<file path="src/rtl/execute_out_buffer.sv">
// ---------------------------------------------------------------------------
// execute_out_buffer
//
// Purpose: small first-word-fall-through FIFO that captures the execute
// stage result bundle (instruction, ALU result, PC, memory data, control
// and register fields) and hands it to the next stage with a valid/ready
// handshake. Captures arriving while the buffer is full and no entry is
// leaving are dropped, and a sticky overflow flag records the loss.
//
// Optional feature: define EXECUTE_OUT_BUFFER_DROP_CNT_EN to add an 8-bit
// saturating drop_count output. It counts dropped captures and clears on
// reset or flush.
//
// Parameters:
//   DATA_W : width of IR_exec, aluout, pcout and M_data
//   REG_W  : width of sr1, sr2 and dr
//   DEPTH  : number of entries, a power of two and at least 2
//
// Ports:
//   clock, reset          rising-edge clock, asynchronous active-high reset
//   enable_execute        capture request from the execute stage
//   IR_exec .. NZP        field bundle to capture
//   flush                 synchronous discard of all entries
//   out_ready             downstream accepts the head entry
//   out_valid             head entry present (equals !empty)
//   out_*                 head entry fields, all zero while empty
//   count, full, empty    occupancy
//   overflow              sticky flag, set when a capture is dropped
//   drop_count            dropped-capture count (macro builds only)
// ---------------------------------------------------------------------------
module execute_out_buffer #(
    parameter int DATA_W = 16,
    parameter int REG_W  = 3,
    parameter int DEPTH  = 4
) (
    input  logic                         clock,
    input  logic                         reset,
    input  logic                         enable_execute,
    input  logic [DATA_W-1:0]            IR_exec,
    input  logic [DATA_W-1:0]            aluout,
    input  logic [DATA_W-1:0]            pcout,
    input  logic [DATA_W-1:0]            M_data,
    input  logic [1:0]                   W_control_out,
    input  logic                         Mem_control_out,
    input  logic [REG_W-1:0]             sr1,
    input  logic [REG_W-1:0]             sr2,
    input  logic [REG_W-1:0]             dr,
    input  logic [2:0]                   NZP,
    input  logic                         flush,
    input  logic                         out_ready,
    output logic                         out_valid,
    output logic [DATA_W-1:0]            out_IR_exec,
    output logic [DATA_W-1:0]            out_aluout,
    output logic [DATA_W-1:0]            out_pcout,
    output logic [DATA_W-1:0]            out_M_data,
    output logic [1:0]                   out_W_control_out,
    output logic                         out_Mem_control_out,
    output logic [REG_W-1:0]             out_sr1,
    output logic [REG_W-1:0]             out_sr2,
    output logic [REG_W-1:0]             out_dr,
    output logic [2:0]                   out_NZP,
    output logic [$clog2(DEPTH):0]       count,
    output logic                         full,
    output logic                         empty,
    output logic                         overflow
`ifdef EXECUTE_OUT_BUFFER_DROP_CNT_EN
    ,
    output logic [7:0]                   drop_count
`endif
);

    localparam int PTR_W = $clog2(DEPTH);
    localparam int CNT_W = PTR_W + 1;
    localparam logic [CNT_W-1:0] FULL_CNT = CNT_W'(DEPTH);

    typedef struct packed {
        logic [DATA_W-1:0] ir_exec;
        logic [DATA_W-1:0] aluout;
        logic [DATA_W-1:0] pcout;
        logic [DATA_W-1:0] m_data;
        logic [1:0]        w_control;
        logic              mem_control;
        logic [REG_W-1:0]  sr1;
        logic [REG_W-1:0]  sr2;
        logic [REG_W-1:0]  dr;
        logic [2:0]        nzp;
    } entry_t;

    // Storage is not reset: pointers and count alone define what is valid.
    entry_t              mem_q [DEPTH];

    logic [PTR_W-1:0]    wr_ptr_q, wr_ptr_d;
    logic [PTR_W-1:0]    rd_ptr_q, rd_ptr_d;
    logic [CNT_W-1:0]    count_q,  count_d;
    logic                overflow_q, overflow_d;

    logic                push;
    logic                pop;
    logic                drop;
    entry_t              wr_entry;
    entry_t              head_entry;

    assign empty     = (count_q == '0);
    assign full      = (count_q == FULL_CNT);
    assign out_valid = !empty;
    assign count     = count_q;
    assign overflow  = overflow_q;

    // Flush wins over both handshakes; a pop frees a slot for a push in
    // the same cycle, so a full buffer can still accept while draining.
    assign pop  = out_valid && out_ready && !flush;
    assign push = enable_execute && !flush && (!full || pop);
    assign drop = enable_execute && !flush && full && !pop;

    always_comb begin
        wr_entry             = '0;
        wr_entry.ir_exec     = IR_exec;
        wr_entry.aluout      = aluout;
        wr_entry.pcout       = pcout;
        wr_entry.m_data      = M_data;
        wr_entry.w_control   = W_control_out;
        wr_entry.mem_control = Mem_control_out;
        wr_entry.sr1         = sr1;
        wr_entry.sr2         = sr2;
        wr_entry.dr          = dr;
        wr_entry.nzp         = NZP;
    end

    always_ff @(posedge clock) begin
        if (push) begin
            mem_q[wr_ptr_q] <= wr_entry;
        end
    end

    // Pointers wrap naturally because DEPTH is a power of two.
    always_comb begin
        wr_ptr_d   = wr_ptr_q;
        rd_ptr_d   = rd_ptr_q;
        count_d    = count_q;
        overflow_d = overflow_q;
        if (flush) begin
            wr_ptr_d   = '0;
            rd_ptr_d   = '0;
            count_d    = '0;
            overflow_d = 1'b0;
        end else begin
            if (push) begin
                wr_ptr_d = wr_ptr_q + 1'b1;
            end
            if (pop) begin
                rd_ptr_d = rd_ptr_q + 1'b1;
            end
            case ({push, pop})
                2'b10:   count_d = count_q + 1'b1;
                2'b01:   count_d = count_q - 1'b1;
                default: count_d = count_q;
            endcase
            if (drop) begin
                overflow_d = 1'b1;
            end
        end
    end

    always_ff @(posedge clock or posedge reset) begin
        if (reset) begin
            wr_ptr_q   <= '0;
            rd_ptr_q   <= '0;
            count_q    <= '0;
            overflow_q <= 1'b0;
        end else begin
            wr_ptr_q   <= wr_ptr_d;
            rd_ptr_q   <= rd_ptr_d;
            count_q    <= count_d;
            overflow_q <= overflow_d;
        end
    end

    // Head entry falls through combinationally; masked to zero while empty
    // so stale storage never appears on the outputs.
    always_comb begin
        head_entry = '0;
        if (out_valid) begin
            head_entry = mem_q[rd_ptr_q];
        end
    end

    assign out_IR_exec         = head_entry.ir_exec;
    assign out_aluout          = head_entry.aluout;
    assign out_pcout           = head_entry.pcout;
    assign out_M_data          = head_entry.m_data;
    assign out_W_control_out   = head_entry.w_control;
    assign out_Mem_control_out = head_entry.mem_control;
    assign out_sr1             = head_entry.sr1;
    assign out_sr2             = head_entry.sr2;
    assign out_dr              = head_entry.dr;
    assign out_NZP             = head_entry.nzp;

`ifdef EXECUTE_OUT_BUFFER_DROP_CNT_EN
    logic [7:0] drop_count_q, drop_count_d;

    always_comb begin
        drop_count_d = drop_count_q;
        if (flush) begin
            drop_count_d = '0;
        end else if (drop && (drop_count_q != 8'hFF)) begin
            drop_count_d = drop_count_q + 8'd1;
        end
    end

    always_ff @(posedge clock or posedge reset) begin
        if (reset) begin
            drop_count_q <= '0;
        end else begin
            drop_count_q <= drop_count_d;
        end
    end

    assign drop_count = drop_count_q;
`endif

endmodule

</file>
<file path="config.mk">
export PLATFORM = ihp-sg13g2
export DESIGN_NAME = execute_out_buffer
export DESIGN_NICKNAME = d
export VERILOG_FILES = /design/src/rtl/execute_out_buffer.sv
export SDC_FILE = /design/constraint.sdc
export NUM_CORES = 1
export LEC_CHECK = 0
export ABC_CLOCK_PERIOD_IN_PS = 3300
export BUFFER_PORTS_ARGS = -buffer_cell sg13g2_buf_2
export CELL_PAD_IN_SITES_DETAIL_PLACEMENT = 1
export CELL_PAD_IN_SITES_GLOBAL_PLACEMENT = 1
export CORE_MARGIN = 20
export CORE_UTILIZATION = 23
export CTS_BUF_LIST = sg13g2_buf_16
export DETAILED_ROUTE_END_ITERATION = 7
export PLACE_DENSITY = 0.54
export SLEW_MARGIN = 20
export SYNTH_ARGS = -nofsm -noshare
export SYNTH_HDL_FRONTEND = slang
export SYNTH_SLANG_ARGS = --single-unit
export TNS_END_PERCENT = 50
</file>
<file path="constraint.sdc">
create_clock -name clock -period 3.3 [get_ports clock]
set_input_delay 0 -clock clock [delete_from_list [all_inputs] [get_ports clock]]
set_output_delay 0 -clock clock [all_outputs]
set_load 0.02 [all_outputs]
</file>
<file path="ihp-sg13g2_excerpts/config.mk">
# Excerpt of ihp-sg13g2/config.mk
# A value set with ?= is a default, which the design's own settings replace.
export DONT_USE_CELLS += \
sg13g2_lgcp_1 \
sg13g2_sighold \
sg13g2_slgcp_1 \
sg13g2_dfrbp_2
export IO_PLACER_V ?= Metal2
export IO_PLACER_H ?= Metal3
export MIN_ROUTING_LAYER    ?= Metal2
export MAX_ROUTING_LAYER    ?= Metal5
</file>
<file path="ihp-sg13g2_excerpts/tech.lef">
# Excerpt of ihp-sg13g2/lef/sg13g2_tech.lef
LAYER Metal2
  TYPE ROUTING ;
  DIRECTION VERTICAL ;
  PITCH 0.48 ;
  WIDTH 0.20 ;
END Metal2
LAYER Metal3
  TYPE ROUTING ;
  DIRECTION HORIZONTAL ;
  PITCH 0.42 ;
  WIDTH 0.20 ;
END Metal3
LAYER Metal4
  TYPE ROUTING ;
  DIRECTION VERTICAL ;
  PITCH 0.48 ;
  WIDTH 0.20 ;
END Metal4
LAYER Metal5
  TYPE ROUTING ;
  DIRECTION HORIZONTAL ;
  PITCH 0.42 ;
  WIDTH 0.20 ;
END Metal5
# Excerpt of ihp-sg13g2/lef/sg13g2_stdcell.lef
SITE CoreSite
  CLASS CORE ;
  SIZE 0.48 BY 3.78 ;
END CoreSite
</file>
<file path="ihp-sg13g2_excerpts/setRC.tcl">
# Excerpt of ihp-sg13g2/setRC.tcl
# Resistance in kohm and capacitance in pF, per um of wire. Final timing uses extracted values instead.
set_layer_rc -layer Metal2 -resistance 2.53519E-03 -capacitance 1.69121E-04
set_layer_rc -layer Metal3 -resistance 1.54329E-03 -capacitance 1.82832E-04
set_layer_rc -layer Metal4 -resistance 6.31424E-04 -capacitance 1.66454E-04
set_layer_rc -layer Metal5 -resistance 6.84051E-04 -capacitance 8.57431E-05
set_wire_rc -signal -resistance 2.07259E-03 -capacitance 1.73072E-04
set_wire_rc -clock -resistance 2.48603E-03 -capacitance 1.44812E-04
</file>
<file path="ihp-sg13g2_excerpts/cells.lib">
/* An excerpt, not the whole library; the values are those that the flow read. Cells: for some kinds
   of gate, the type with the most total area after synthesis of run 1. It also covers part of the
   worst setup path after layout of run 1. Delay tables are given for some arcs of that path, cut to
   the rows and columns near its slews and loads. Of an arc's conditions, only those that set its
   delay on the path are kept. Other cells, attributes and tables are omitted. */
/* ihp-sg13g2/lib/sg13g2_stdcell_typ_1p20V_25C.lib */
library (sg13g2_stdcell_typ_1p20V_25C) {
  delay_model : table_lookup;
  capacitive_load_unit (1,pf);
  leakage_power_unit : "1pW";
  time_unit : "1ns";
  voltage_unit : "1V";
  input_threshold_pct_fall : 50;
  input_threshold_pct_rise : 50;
  nom_temperature : 25;
  nom_voltage : 1.2;
  output_threshold_pct_fall : 50;
  output_threshold_pct_rise : 50;
  slew_lower_threshold_pct_fall : 20;
  slew_lower_threshold_pct_rise : 20;
  slew_upper_threshold_pct_fall : 80;
  slew_upper_threshold_pct_rise : 80;
  operating_conditions (sg13g2_stdcell_typ_1p20V_25C) {
    process : 1;
    temperature : 25;
    voltage : 1.2;
  }
  lu_table_template (TIMING_DELAY_7x7ds1) {
    variable_1 : input_net_transition;
    variable_2 : total_output_net_capacitance;
  }
  cell (sg13g2_and2_1) {
    area : 9.072;
    cell_leakage_power : 137.61;
    pin (X) {
      direction : "output";
      function : "(A*B)";
      timing () {
        related_pin : "B";
        timing_sense : positive_unate;
        timing_type : combinational;
        cell_fall (TIMING_DELAY_7x7ds1) {
          index_1 ("0.0186, 0.0966, 0.174");
          index_2 ("0.001, 0.0234");
          values ( \
            "0.0614448, 0.117965", \
            "0.0973659, 0.155017", \
            "0.120862, 0.179861" \
          );
        }
      }
    }
    pin (A) {
      direction : "input";
      capacitance : 0.00254256;
      rise_capacitance : 0.00254437;
      fall_capacitance : 0.00254074;
    }
    pin (B) {
      direction : "input";
      capacitance : 0.00253612;
      rise_capacitance : 0.0025895;
      fall_capacitance : 0.00248274;
    }
  }
  cell (sg13g2_buf_1) {
    area : 7.2576;
    pin (X) {
      direction : "output";
      function : "A";
      timing () {
        related_pin : "A";
        timing_sense : positive_unate;
        timing_type : combinational;
        cell_rise (TIMING_DELAY_7x7ds1) {
          index_1 ("0.0966, 0.174, 0.3294, 0.6408, 1.263");
          index_2 ("0.0648, 0.108, 0.18, 0.3");
          values ( \
            "0.26469, 0.385024, 0.585176, 0.91895", \
            "0.286279, 0.406452, 0.606907, 0.940268", \
            "0.317797, 0.437829, 0.63809, 0.971759", \
            "0.363637, 0.483223, 0.683356, 1.01661", \
            "0.429152, 0.5489, 0.747993, 1.08054" \
          );
        }
      }
    }
    pin (A) {
      direction : "input";
      capacitance : 0.00226339;
      rise_capacitance : 0.00229273;
      fall_capacitance : 0.00223405;
    }
  }
  cell (sg13g2_buf_2) {
    area : 9.072;
    pin (X) {
      direction : "output";
      function : "A";
      timing () {
        related_pin : "A";
        timing_sense : positive_unate;
        timing_type : combinational;
        cell_fall (TIMING_DELAY_7x7ds1) {
          index_1 ("0.0186, 0.0966, 0.174");
          index_2 ("0.001, 0.0468");
          values ( \
            "0.0610477, 0.122568", \
            "0.0973287, 0.160149", \
            "0.121182, 0.185907" \
          );
        }
      }
    }
    pin (A) {
      direction : "input";
      capacitance : 0.00261926;
      rise_capacitance : 0.002663;
      fall_capacitance : 0.00257552;
    }
  }
  cell (sg13g2_buf_8) {
    area : 23.5872;
    cell_leakage_power : 692.69;
    pin (X) {
      direction : "output";
      function : "A";
    }
    pin (A) {
      direction : "input";
      capacitance : 0.00856578;
      rise_capacitance : 0.00870885;
      fall_capacitance : 0.00842272;
    }
  }
  cell (sg13g2_dfrbpq_1) {
    area : 48.9888;
    cell_leakage_power : 510.516;
    pin (Q) {
      direction : "output";
      function : "IQ";
      timing () {
        related_pin : "CLK";
        timing_sense : non_unate;
        timing_type : rising_edge;
        cell_rise (TIMING_DELAY_7x7ds1) {
          index_1 ("0.0186, 0.0966, 0.174");
          index_2 ("0.039, 0.0648, 0.108");
          values ( \
            "0.264872, 0.336742, 0.456284", \
            "0.303134, 0.374646, 0.494267", \
            "0.328671, 0.400172, 0.519756" \
          );
        }
      }
    }
    pin (CLK) {
      direction : "input";
      capacitance : 0.00276968;
      rise_capacitance : 0.00296935;
      fall_capacitance : 0.00253673;
    }
    pin (D) {
      direction : "input";
      capacitance : 0.00141962;
      rise_capacitance : 0.00140953;
      fall_capacitance : 0.00142972;
    }
    pin (RESET_B) {
      direction : "input";
      capacitance : 0.00508666;
      rise_capacitance : 0.00509659;
      fall_capacitance : 0.00507838;
    }
    ff (IQ,IQN) {
      clear : "RESET_B'";
      clocked_on : "CLK";
      next_state : "D";
    }
  }
  cell (sg13g2_mux2_1) {
    area : 18.144;
    cell_leakage_power : 246.339;
    pin (X) {
      direction : "output";
      function : "(!S*A0)+(S*A1)";
    }
    pin (A0) {
      direction : "input";
      capacitance : 0.00278055;
      rise_capacitance : 0.00282301;
      fall_capacitance : 0.00273808;
    }
    pin (A1) {
      direction : "input";
      capacitance : 0.00288461;
      rise_capacitance : 0.0029269;
      fall_capacitance : 0.00284232;
    }
    pin (S) {
      direction : "input";
      capacitance : 0.00505031;
      rise_capacitance : 0.00509659;
      fall_capacitance : 0.00500403;
    }
  }
  cell (sg13g2_mux4_1) {
    area : 38.1024;
    pin (X) {
      direction : "output";
      function : "(A0*(!S0*!S1))+(A1*(S0*!S1))+(A2*(!S0*S1))+(A3*(S0*S1))";
      timing () {
        related_pin : "S0";
        timing_sense : negative_unate;
        timing_type : combinational;
        when : "(A2 * !A3 * S1)";
        cell_fall (TIMING_DELAY_7x7ds1) {
          index_1 ("0.174, 0.3294, 0.6408");
          index_2 ("0.001, 0.0234, 0.039");
          values ( \
            "0.259685, 0.3404, 0.380296", \
            "0.296848, 0.377372, 0.417106", \
            "0.352369, 0.433161, 0.472763" \
          );
        }
      }
    }
    pin (A0) {
      direction : "input";
      capacitance : 0.0027824;
      rise_capacitance : 0.00282588;
      fall_capacitance : 0.00273892;
    }
    pin (A1) {
      direction : "input";
      capacitance : 0.00275974;
      rise_capacitance : 0.00280055;
      fall_capacitance : 0.00271894;
    }
    pin (A2) {
      direction : "input";
      capacitance : 0.00278105;
      rise_capacitance : 0.0028228;
      fall_capacitance : 0.0027393;
    }
    pin (A3) {
      direction : "input";
      capacitance : 0.00284281;
      rise_capacitance : 0.00288339;
      fall_capacitance : 0.00280222;
    }
    pin (S0) {
      direction : "input";
      capacitance : 0.00824878;
      rise_capacitance : 0.00983066;
      fall_capacitance : 0.0066669;
    }
    pin (S1) {
      direction : "input";
      capacitance : 0.00501805;
      rise_capacitance : 0.0050733;
      fall_capacitance : 0.0049628;
    }
  }
  cell (sg13g2_nor2_1) {
    area : 7.2576;
    cell_leakage_power : 82.9235;
    pin (Y) {
      direction : "output";
      function : "!(A+B)";
    }
    pin (A) {
      direction : "input";
      capacitance : 0.00304068;
      rise_capacitance : 0.00301218;
      fall_capacitance : 0.00306918;
    }
    pin (B) {
      direction : "input";
      capacitance : 0.00291906;
      rise_capacitance : 0.00299277;
      fall_capacitance : 0.00284534;
    }
  }
}
</file>
# Cells and area after synthesis of run 1, for the excerpt's cell types
# synth_cell_usage
cell_type	n	total_area_um2
dfrbpq_1	324	15872.4
mux2_1	307	5570.2
mux4_1	79	3010.1
and2_1	79	716.7
buf_8	22	518.9
buf_1	17	123.4
buf_2	10	90.7
nor2_1	7	50.8
types not in the excerpt (25)	72	1017.8
all cells	917	26971.0

# Worst setup path after layout of run 1, arc by arc
# Loads are pin plus wire capacitance. Wire resistance can move a delay away from a plain table lookup.
# layout_launch
path_type	reg-to-output
launch_clk_at_ns	0.2856
# layout_arcs
cell_type	pins	edges	input_wire_delay_ns	input_transition_ns	output_load_pF	arc_delay_ns
dfrbpq_1	CLK -> Q	rise -> rise	0.0000	0.0251	0.0446	0.2831
buf_1	A -> X	rise -> rise	0.0002	0.1855	0.0812	0.3318
buf_1	A -> X	rise -> rise	0.0026	0.3338	0.1086	0.4384
mux4_1	S0 -> X	rise -> fall	0.0018	0.4438	0.0155	0.3693
and2_1	B -> X	fall -> fall	0.0004	0.0852	0.0039	0.0995
buf_2	A -> X	fall -> fall	0.0000	0.0253	0.0246	0.0956
# layout_path_end
t_arrival_ns	1.9090
t_required_ns	3.3000
setup_slack_ns	1.3910

==> impl_metrics.prom, run 1 <==
# TYPE chip_impl_metric gauge
chip_impl_metric{name="final.setup_skew",unit="ns"} 0.00474
chip_impl_metric{name="achievable-frequency",unit="MHz"} 524
chip_impl_metric{name="post-synth-top-area-fraction",unit="%"} 58.8
chip_impl_metric{name="area_growth_syn_to_layout",unit="%"} 27.1
chip_impl_metric{name="synthesis.area_per_instance",unit="um^2"} 29.4
chip_impl_metric{name="floorplan.tapcells",unit=""} 0
chip_impl_metric{name="period_minus_slack",unit="ns"} 1.91
chip_impl_metric{name="core",unit="mm^2"} 0.115
chip_impl_metric{name="postCtsHoldBufs",unit=""} 82
chip_impl_metric{name="nNetsFinal",unit=""} 1643
chip_impl_metric{name="layout.cell_area.non_filler",unit="mm^2"} 0.0343
chip_impl_info{name="grt_setup_unrepaired",value="no"} 1
chip_impl_metric{name="routed_via_density",unit=""} 5.47
chip_impl_metric{name="pin_count_of_the_biggest_net_entering_global_routing",unit=""} 9
chip_impl_metric{name="drt-wirelength-per-cell",unit="um"} 35.0
chip_impl_metric{name="post_cts_resized",unit=""} 0
chip_impl_metric{name="detail-route-antenna-nets",unit=""} 0
chip_impl_info{name="clockRootBuffer",value="buf_16"} 1
chip_impl_metric{name="cts.clk_slew.worst_paths",unit="ns"} 0.03
chip_impl_metric{name="grt_antenna_before_repair",unit=""} 0
chip_impl_metric{name="p_comb_share",unit="%"} 11.9
chip_impl_metric{name="post_cts.repair.setup_buffers",unit=""} 0
chip_impl_metric{name="htree_num_levels",unit=""} 3
chip_impl_metric{name="die_height",unit="um"} 382
chip_impl_metric{name="power.switching_fraction",unit="%"} 17.4
chip_impl_metric{name="synth_seq_area_share",unit="%"} 58.8
chip_impl_info{name="min_path_type",value="in -> async"} 1
chip_impl_metric{name="final_slew_viol_count",unit=""} 0
chip_impl_info{name="synth.most_common_cell",value="dfrbpq_1"} 1
chip_impl_metric{name="syn-instance-count",unit=""} 917
chip_impl_metric{name="detailed_route_drc_error_count",unit=""} 0
chip_impl_metric{name="ys_seq_elements",unit=""} 324
chip_impl_metric{name="standby_leakage_power",unit="nW"} 5190
chip_impl_info{name="startpoint_type",value="register"} 1
chip_impl_metric{name="wirelength",unit="um"} 54800
chip_impl_metric{name="p_sw",unit="mW"} 2.15
chip_impl_metric{name="dieWidth",unit="um"} 382
chip_impl_metric{name="yosys_warnings",unit=""} 1
chip_impl_metric{name="io_pins",unit=""} 170
chip_impl_metric{name="register_to_register_path_setup_slack",unit="ns"} 1.50
chip_impl_metric{name="dr_total_vias",unit=""} 8558
chip_impl_metric{name="crit_path_max_fanout",unit=""} 8
chip_impl_metric{name="place.port_buffers",unit=""} 169
chip_impl_metric{name="hpwlAfterDp",unit="um"} 41300
chip_impl_metric{name="rows",unit=""} 89
chip_impl_metric{name="seq_power_share",unit="%"} 57.5
chip_impl_metric{name="fin_crit_sh",unit="%"} 57.8
chip_impl_metric{name="vias_in_the_first_global_route",unit=""} 10300
chip_impl_metric{name="tritoncts.num_buffers",unit=""} 50
chip_impl_metric{name="worst-endpoint-arrival",unit="ns"} 1.91
chip_impl_metric{name="drc_violation_total_after_the_first_tritonroute_iteration",unit=""} 211
chip_impl_metric{name="pwr_cell_area",unit="mW/mm^2"} 361
chip_impl_metric{name="clock-sinks",unit=""} 324
chip_impl_metric{name="grt_overflow_total",unit=""} 0
chip_impl_metric{name="wire_length_of_the_first_global_routing_pass",unit="um"} 81600
chip_impl_metric{name="critical_path_required",unit="ns"} 3.30
chip_impl_metric{name="postPlaceCellArea",unit="mm^2"} 0.0303
chip_impl_metric{name="synthesis.area",unit="mm^2"} 0.0270
chip_impl_info{name="status",value="completed"} 1
chip_impl_metric{name="die_area",unit="mm^2"} 0.146
chip_impl_metric{name="starting_density_of_the_core",unit="%"} 23.4
chip_impl_metric{name="report.final.setup_viol",unit=""} 0
chip_impl_metric{name="clock_latency",unit="ns"} 0.29
chip_impl_metric{name="gp_congestion",unit=""} 0.533
chip_impl_info{name="critical_path.endpoint_type",value="output port"} 1
chip_impl_metric{name="drive_above_1_share",unit="%"} 15.7
chip_impl_metric{name="synth_cell_types",unit=""} 33
chip_impl_metric{name="diodes",unit=""} 0
chip_impl_info{name="synth.area.top_cells",value="dfrbpq_1 (59%), mux2_1 (21%), mux4_1 (11%)"} 1
chip_impl_metric{name="power.share.clock",unit="%"} 30.6
chip_impl_metric{name="fanout_violations",unit=""} 0
chip_impl_metric{name="detail_route.first_pass.iterations",unit=""} 4
chip_impl_metric{name="cell_internal_pwr",unit="mW"} 10.2
chip_impl_metric{name="ir_drop",unit="mV"} 3.59
chip_impl_metric{name="cts_max_path_bufs",unit=""} 3
chip_impl_metric{name="fin_setup_tns",unit="ns"} 0
chip_impl_info{name="ys.flop_type",value="dfrbpq_1"} 1
chip_impl_metric{name="global_route.usage.total",unit="%"} 4.91
chip_impl_metric{name="finalHoldViolCount",unit=""} 0
chip_impl_metric{name="max_cap_violations",unit=""} 0
chip_impl_metric{name="worst_pin_slew",unit="ns"} 0.590
chip_impl_info{name="critical_path_class",value="reg -> out"} 1
chip_impl_metric{name="maxSlewHeadroom",unit="%"} 76.5
chip_impl_info{name="tritoncts_clock_tree",value="built"} 1
chip_impl_info{name="synth_top_area_cell",value="dfrbpq_1"} 1
chip_impl_info{name="synth.top_cells.by_count",value="dfrbpq_1 (324), mux2_1 (307), and2_1 (79), mux4_1 (79), buf_8 (22)"} 1
==> per-stage QoR <==
step | hold slack (ns) | cells | worst slack (ns) | total power [mW] | util (%)
global placement | 0.221 | 1425 | 1.52 | 8.56 | 26.3
finish | 0.170 | 1565 | 1.39 | 12.4 | 29.8
CTS | 0.131 | 1565 | 1.21 | 12.5 | 29.8
detailed placement | 0.222 | 1425 | 1.40 | 8.60 | 26.3
floorplan | 0.129 | 1232 | 2.08 | 8.12 | -
global route | 0.138 | 1565 | 1.10 | 12.8 | 29.8
==> placed cells by master (no fill, tap or decap) <==
cell type        n
o21ai_1          4
nor3_1           1
mux2_2           9
inv_4            1
nand4_1          2
dlygate4sd3_1   82
and2_1          79
nor2_1           7
nand2b_1         2
buf_16          57
nor2b_1          3
mux2_1         307
xor2_1           3
or3_1            1
xnor2_1          1
or2_2            1
inv_1            4
buf_2          174
nor3_2           1
nor2b_2          1
dfrbpq_1       324
nor4_1           1
nand2b_2         1
nand2_1          3
a21oi_1          5
nand3_1          4
buf_1           87
or2_1            2
or3_2            1
tiehi          316
and4_1           1
mux4_1          79
a22oi_1          1
==> layout make-up <==
type                            count  area [um^2]
Inverter                            4         21.8
Multi-Input combinational cell    520         9940
Tie cell                          316         2290
Fill cell                        7756        80900
Clock buffer                       57         2590
Clock inverter                      1         10.9
Timing Repair Buffer              343         3550
Sequential cell                   324        15900
==> power groups by stage <==
stage	combinational, mW	clock [mW]	sequential (mW)
detailed placement	1.43	0	7.16
CTS	1.51	3.86	7.12
floorplan	1.12	0	7.00
finish	1.47	3.79	7.10
global route	1.63	4.01	7.20
global placement	1.42	0	7.14
==> logic make-up (layout without fill, tap and decap cells) <==
family | count (synthesis) | in the layout | synth area share (%)
mux | 395 | 395 | 32.5
flops | 324 | 324 | 58.8
simple gates | 111 | 111 | 3.81
buf+inv | 72 | 405 | 4.28
compound gates | 10 | 10 | 0.343
xor+xnor | 4 | 4 | 0.215
other cells | 1 | 316 | 0.0269
==> registers in the layout (all words and copies together), names as in the netlist <==
name      flops
count         3
mem_q       316
overflow      1
rd_ptr_q      2
wr_ptr_q      2
==> metal layers <==
| layer | vias to the layer above | routed length, um | GRT usage [%] |
|---|---|---|---|
| Metal5 | - | 0 | 0 |
| Metal2 | 3849 | 27600 | 11.0 |
| Metal4 | 0 | 194 | 0 |
| Metal1 | 4687 | - | - |
| Metal3 | 22 | 27000 | 8.79 |
==> worst max-delay path: stages (launching register included) <==
cell and delay (ns):
dfrbpq_1 0.28, buf_1 0.33, buf_1 0.44, mux4_1 0.37, and2_1 0.10, buf_2 0.10
==> final timing paths <==
| path | start | end | cells after the start |
|---|---|---|---|
| hold reg to reg | mem_q[0][43] | mem_q[0][43] | 1 |
| max in group asynchronous | reset | count[1] | 2 |
| min in group clock | pcout[2] | mem_q[0][33] | 3 |
| hold / removal | reset | rd_ptr_q[1] | 2 |
| setup reg to reg | count[0] | mem_q[2][19] | 7 |
| setup / recovery | rd_ptr_q[0] | out_NZP[0] | 5 |
Power figures use the tool's default switching activity.
==> run 2: changes to the inputs <==
ABC_CLOCK_PERIOD_IN_PS = 1600   (was 3300)
PLACE_DENSITY = 0.55   (was 0.54)
clock period = 1.6 ns   (was 3.3 ns; I/O delays follow)
==> impl_metrics.prom, run 2 (same netlist as run 1, synthesis figures left out) <==
# TYPE chip_impl_metric gauge
chip_impl_info{name="status",value="completed"} 1
chip_impl_metric{name="min_path_cells",unit=""} 3
chip_impl_metric{name="num-fill-cells",unit=""} 7682
chip_impl_metric{name="wire_length_of_the_first_global_routing_pass",unit="um"} 83000
chip_impl_metric{name="layout.cell_area.non_filler",unit="mm^2"} 0.0347
chip_impl_metric{name="drive_above_1_share",unit="%"} 19.2
chip_impl_metric{name="vias_in_the_first_global_route",unit=""} 10300
chip_impl_info{name="final_common_cell",value="dfrbpq_1"} 1
chip_impl_metric{name="clock-sinks",unit=""} 324
chip_impl_metric{name="fanout_violations",unit=""} 0
chip_impl_info{name="hold_path_end",value="rd_ptr_q[0]"} 1
chip_impl_metric{name="cp_slowest_stage_delay",unit="ns"} 0.28
chip_impl_metric{name="tritoncts.num_buffers",unit=""} 50
chip_impl_metric{name="fin_setup_tns",unit="ns"} 0
chip_impl_metric{name="report.final.setup_viol",unit=""} 0
chip_impl_metric{name="cp_num_buf_inv",unit=""} 4
chip_impl_metric{name="die_height",unit="um"} 382
chip_impl_metric{name="max_cap_violations",unit=""} 0
chip_impl_metric{name="achievable-frequency",unit="MHz"} 695
chip_impl_metric{name="pin_count_of_the_biggest_net_entering_global_routing",unit=""} 9
chip_impl_metric{name="detailed_route_drc_error_count",unit=""} 0
chip_impl_info{name="startpoint_type",value="register"} 1
chip_impl_metric{name="global_route.usage.total",unit="%"} 5.00
chip_impl_info{name="critical_path_class",value="reg -> out"} 1
chip_impl_info{name="largest-register",value="mem_q"} 1
chip_impl_metric{name="period_minus_slack",unit="ns"} 1.44
chip_impl_info{name="cpLargestDelayFamily",value="buffers and inverters"} 1
chip_impl_metric{name="cts.clk_slew.worst_paths",unit="ns"} 0.03
chip_impl_metric{name="dieWidth",unit="um"} 382
chip_impl_info{name="min_path_type",value="in -> reg"} 1
chip_impl_metric{name="starting_density_of_the_core",unit="%"} 23.4
chip_impl_info{name="grt_setup_unrepaired",value="no"} 1
chip_impl_metric{name="place.port_buffers",unit=""} 169
chip_impl_metric{name="detail-route-antenna-nets",unit=""} 0
chip_impl_metric{name="die_area",unit="mm^2"} 0.146
chip_impl_metric{name="finalHoldViolCount",unit=""} 0
chip_impl_metric{name="diodes",unit=""} 0
chip_impl_metric{name="nNetsFinal",unit=""} 1664
chip_impl_metric{name="htree_num_levels",unit=""} 3
chip_impl_metric{name="worst-endpoint-arrival",unit="ns"} 1.44
chip_impl_metric{name="pwr_cell_area",unit="mW/mm^2"} 735
chip_impl_metric{name="cts_max_path_bufs",unit=""} 3
chip_impl_metric{name="routed_via_density",unit=""} 5.43
chip_impl_metric{name="rows",unit=""} 89
chip_impl_metric{name="area_growth_syn_to_layout",unit="%"} 28.5
chip_impl_info{name="most_frequent_cells_in_the_layout",value="dfrbpq_1 (323), tiehi (316), mux2_1 (307)"} 1
chip_impl_info{name="tritoncts_clock_tree",value="built"} 1
chip_impl_info{name="slowest_stage",value="mux4_1"} 1
chip_impl_metric{name="fin_crit_sh",unit="%"} 90.0
chip_impl_metric{name="crit_path_max_fanout",unit=""} 8
chip_impl_metric{name="core",unit="mm^2"} 0.115
chip_impl_metric{name="wirelength",unit="um"} 55800
chip_impl_metric{name="maxSlewHeadroom",unit="%"} 87.4
chip_impl_metric{name="critical_path_required",unit="ns"} 1.60
chip_impl_metric{name="floorplan.tapcells",unit=""} 0
chip_impl_metric{name="dr_total_vias",unit=""} 8609
chip_impl_metric{name="path_depth",unit=""} 6
chip_impl_info{name="critical_path.most_common_cell",value="buf_2"} 1
chip_impl_metric{name="hpwlAfterDp",unit="um"} 41700
chip_impl_metric{name="drt-wirelength-per-cell",unit="um"} 35.2
chip_impl_info{name="critical_path.endpoint_type",value="output port"} 1
chip_impl_metric{name="grt_overflow_total",unit=""} 0
chip_impl_metric{name="worst_pin_slew",unit="ns"} 0.317
chip_impl_metric{name="register_to_register_path_setup_slack",unit="ns"} 0.23
chip_impl_metric{name="postPlaceCellArea",unit="mm^2"} 0.0307
chip_impl_info{name="timing.rr.start",value="count[2]"} 1
chip_impl_metric{name="io_pins",unit=""} 170
chip_impl_metric{name="standby_leakage_power",unit="nW"} 5190
chip_impl_info{name="worst_r2r_endpoint",value="mem_q[1][78]"} 1
chip_impl_metric{name="grt_antenna_before_repair",unit=""} 0
chip_impl_info{name="holdCritStartpoint",value="flush"} 1
chip_impl_metric{name="flip_flop_count_of_the_largest_register_after_layout",unit=""} 316
chip_impl_metric{name="ir_drop",unit="mV"} 8.41
chip_impl_metric{name="clock_latency",unit="ns"} 0.28
chip_impl_metric{name="gp_congestion",unit=""} 0.527
chip_impl_metric{name="finalHoldWorstSlack",unit="ns"} 0.0898
chip_impl_metric{name="final.setup_skew",unit="ns"} 0.00542
chip_impl_info{name="cp_cell_sequence",value="buf_8 -> buf_4 -> buf_2 -> mux4_1 -> and2_1 -> buf_2"} 1
chip_impl_info{name="clockRootBuffer",value="buf_16"} 1
chip_impl_metric{name="drc_violation_total_after_the_first_tritonroute_iteration",unit=""} 168
chip_impl_metric{name="detail_route.first_pass.iterations",unit=""} 4
chip_impl_metric{name="ff2ff_path_depth",unit=""} 7
chip_impl_metric{name="final_slew_viol_count",unit=""} 0
chip_impl_metric{name="fin_total_pwr",unit="mW"} 25.5
==> run 2: routing by layer <==
layer   track usage, %  wire length (um)  vias up
Metal3            8.90             27000        8
Metal1               -                 -     4721
Metal5               0                 0        -
Metal2            11.3             28700     3880
Metal4               0                39        0
==> run 2: tightest hold or removal path, cell delays in order <==
cell and delay, ns:
buf_2 0.08, buf_1 0.19, nor2_1 0.07
==> run 2: where the power goes <==
group / internal, mW / switching (mW)
Clock: 5.18 / 2.57
Combinational: 2.02 / 1.08
Sequential: 13.9 / 0.736
Total: 21.1 / 4.39
==> run 2: worst max path at each step <==
stage | startpoint | endpoint | slack (ns)
after floorplan | count[0] | mem_q[2][68] | 0.38
after global placement | count[2] | mem_q[1][73] | 0.22
after detailed placement | count[2] | mem_q[1][4] | 0.22
after CTS | rd_ptr_q[0] | out_dr[1] | 0.02
after global routing | count[2] | out_aluout[15] | 0.003
final | rd_ptr_q[0] | out_pcout[0] | 0.16
==> run 2: per-stage QoR <==
stage	setup slack, ns	util [%]	cells
floorplan	0.376	-	1232
global placement	0.221	26.7	1446
detailed placement	0.216	26.7	1446
CTS	0.0155	30.1	1585
global route	0.00307	30.1	1586
finish	0.160	30.1	1586
==> run 2: timing repair <==
action                     4_1_cts  5_1_grt
pin swaps                        0        1
gates resized for setup          2       13
hold endpoints to repair       319        0
hold buffers                    81        0
setup endpoints to repair       63       56
setup buffers                    0        1
==> run 2: area by class of cell <==
class	instances	area (um^2)	area share, %
multi-input cells	520	9940	28.7
clock buffers	57	2590	7.46
clock inverters	1	10.9	0.0314
flip-flops and latches	324	15900	45.8
inverters	4	21.8	0.0628
repair buffers	364	3940	11.4
tie cells	316	2290	6.62
==> run 3: changes to the inputs <==
ABC_CLOCK_PERIOD_IN_PS = 1320   (was 1600)
clock period = 1.32 ns   (was 1.6 ns; I/O delays follow)
==> impl_metrics.prom, run 3 (same netlist as run 1, synthesis figures left out) <==
# TYPE chip_impl_metric gauge
chip_impl_metric{name="floorplan.tapcells",unit=""} 0
chip_impl_metric{name="area_growth_syn_to_layout",unit="%"} 33.3
chip_impl_metric{name="final_slew_viol_count",unit=""} 0
chip_impl_metric{name="critical_path_required",unit="ns"} 1.49
chip_impl_metric{name="num-fill-cells",unit=""} 7624
chip_impl_metric{name="wl_metal3",unit="um"} 26800
chip_impl_info{name="final_common_cell",value="dfrbpq_1"} 1
chip_impl_info{name="grt_setup_unrepaired",value="yes"} 1
chip_impl_metric{name="clock-sinks",unit=""} 324
chip_impl_metric{name="achievable-frequency",unit="MHz"} 775
chip_impl_info{name="tritoncts_clock_tree",value="built"} 1
chip_impl_metric{name="drt-wirelength-per-cell",unit="um"} 34.4
chip_impl_metric{name="pin_count_of_the_biggest_net_entering_global_routing",unit=""} 9
chip_impl_metric{name="drive_above_1_share",unit="%"} 22.7
chip_impl_metric{name="report.final.setup_viol",unit=""} 0
chip_impl_metric{name="hpwlAfterDp",unit="um"} 41300
chip_impl_info{name="min_path_type",value="in -> reg"} 1
chip_impl_metric{name="fanout_violations",unit=""} 0
chip_impl_metric{name="routed_via_density",unit=""} 5.42
chip_impl_metric{name="gp_congestion",unit=""} 0.526
chip_impl_metric{name="detail_route.first_pass.iterations",unit=""} 4
chip_impl_metric{name="grt_overflow_total",unit=""} 0
chip_impl_metric{name="starting_density_of_the_core",unit="%"} 23.4
chip_impl_metric{name="finalHoldWorstSlack",unit="ns"} 0.0636
chip_impl_metric{name="route.metal4.wl",unit="um"} 76
chip_impl_metric{name="nNetsFinal",unit=""} 1688
chip_impl_metric{name="diodes",unit=""} 0
chip_impl_metric{name="fin_crit_sh",unit="%"} 97.8
chip_impl_metric{name="final.setup_skew",unit="ns"} 0.00403
chip_impl_info{name="clockRootBuffer",value="buf_16"} 1
chip_impl_metric{name="fin_total_pwr",unit="mW"} 31.1
chip_impl_metric{name="max_cap_violations",unit=""} 0
chip_impl_metric{name="cts.clk_slew.worst_paths",unit="ns"} 0.03
chip_impl_info{name="maxUsedRoutingLayer",value="Metal5"} 1
chip_impl_metric{name="global_route.usage.total",unit="%"} 4.96
chip_impl_metric{name="placement.setup.worst_slack",unit="ns"} -0.000990
chip_impl_metric{name="dp_cells",unit=""} 1455
chip_impl_metric{name="drc_violation_total_after_the_first_tritonroute_iteration",unit=""} 220
chip_impl_metric{name="wirelength",unit="um"} 55400
chip_impl_metric{name="wl_metal2",unit="um"} 28500
chip_impl_metric{name="finalNonFillerCells",unit=""} 1610
chip_impl_metric{name="die_height",unit="um"} 382
chip_impl_info{name="most_frequent_cells_in_the_layout",value="dfrbpq_1 (319), tiehi (316), mux2_1 (307)"} 1
chip_impl_info{name="critical_path_class",value="in -> reg"} 1
chip_impl_metric{name="ir_drop",unit="mV"} 10.2
chip_impl_metric{name="detail-route-antenna-nets",unit=""} 0
chip_impl_metric{name="multi_input_area",unit="mm^2"} 0.00996
chip_impl_metric{name="grt_antenna_before_repair",unit=""} 1
chip_impl_metric{name="core",unit="mm^2"} 0.115
chip_impl_metric{name="wire_length_of_the_first_global_routing_pass",unit="um"} 82600
chip_impl_metric{name="io_pins",unit=""} 170
chip_impl_metric{name="place.port_buffers",unit=""} 169
chip_impl_metric{name="detailed_route_drc_error_count",unit=""} 0
chip_impl_info{name="status",value="completed"} 1
chip_impl_metric{name="worst_pin_slew",unit="ns"} 0.231
chip_impl_metric{name="period_minus_slack",unit="ns"} 1.29
chip_impl_metric{name="flip_flop_count_of_the_largest_register_after_layout",unit=""} 316
chip_impl_metric{name="crit_path_max_fanout",unit=""} 8
chip_impl_metric{name="tritoncts.num_buffers",unit=""} 50
chip_impl_metric{name="standby_leakage_power",unit="nW"} 5140
chip_impl_metric{name="cts_max_path_bufs",unit=""} 3
chip_impl_metric{name="postPlaceCellArea",unit="mm^2"} 0.0311
chip_impl_metric{name="maxSlewHeadroom",unit="%"} 90.8
chip_impl_metric{name="die_area",unit="mm^2"} 0.146
chip_impl_metric{name="vias_in_the_first_global_route",unit=""} 10400
chip_impl_info{name="startpoint_type",value="input port"} 1
chip_impl_metric{name="dieWidth",unit="um"} 382
chip_impl_metric{name="postLayoutSetupSlackWorst",unit="ns"} 0.0296
chip_impl_metric{name="finalHoldViolCount",unit=""} 0
chip_impl_info{name="critical_path.endpoint_type",value="register"} 1
chip_impl_metric{name="dr_total_vias",unit=""} 8729
chip_impl_info{name="largest-register",value="mem_q"} 1
chip_impl_metric{name="layout.area.seq",unit="mm^2"} 0.0159
chip_impl_metric{name="htree_num_levels",unit=""} 3
chip_impl_metric{name="layout.cell_area.non_filler",unit="mm^2"} 0.0359
chip_impl_metric{name="pwr_cell_area",unit="mW/mm^2"} 866
chip_impl_metric{name="clock_latency",unit="ns"} 0.29
chip_impl_metric{name="worst-endpoint-arrival",unit="ns"} 1.46
chip_impl_metric{name="rows",unit=""} 89
## run 3: cell count changes in the layout (fill, tap and decap cells not counted), sizes merged
cell,change
dlygate4sd3,+1
buf,+23
## run 3: worst paths after layout
kind | startpoint | endpoint | slack [ns] | depth (start not counted)
min in group asynchronous | reset | rd_ptr_q[0] | 0.12 | 2
setup / recovery | out_ready | mem_q[1][17] | 0.03 | 9
hold / removal | enable_execute | wr_ptr_q[0] | 0.06 | 4
max in group asynchronous | reset | overflow | 1.17 | 2
setup reg to reg | count[1] | mem_q[1][17] | 0.04 | 7
hold reg to reg | mem_q[3][11] | mem_q[3][11] | 0.32 | 1
## run 3: per-layer routing
layer	vias to the layer above	track usage, %
Metal1	4780	-
Metal2	3934	11.2
Metal3	13	8.88
Metal4	2	0
Metal5	-	0
## run 3: layout make-up
type	instances	share of cell area (%)
clock inverter	1	0.0303
timing repair buffer	388	14.4
multi-input combinational	520	27.7
clock buffer	57	7.19
inverter	4	0.0656
tie	316	6.38
sequential	324	44.2
## run 3: worst max-delay path: stages
cell,delay [ns]
dlygate4sd3_1,0.38
buf_4,0.10
or2_2,0.15
o21ai_1,0.17
or3_1,0.19
buf_16,0.11
buf_8,0.09
buf_8,0.09
mux2_1,0.16
## run 3: timing repair
item,4_1_cts,5_1_grt
endpoints found under the hold margin,319,0
setup endpoints to repair,81,317
pin swaps,1,4
gates resized for setup,49,58
hold buffers,82,0
setup buffers,6,10
## run 3: power breakdown
part           switching (mW)  internal, mW
sequential              0.893          16.9
clock                    3.13          6.28
combinational            1.34          2.64
## run 3: stage by stage
| step | setup TNS, ns | utilization, % |
|---|---|---|
| after floorplan | 0 | - |
| after global placement | 0 | 27.0 |
| after detailed placement | -0.00161 | 27.0 |
| after CTS | -0.000335 | 30.7 |
| after global routing | -1.24 | 31.2 |
| final | 0 | 31.2 |
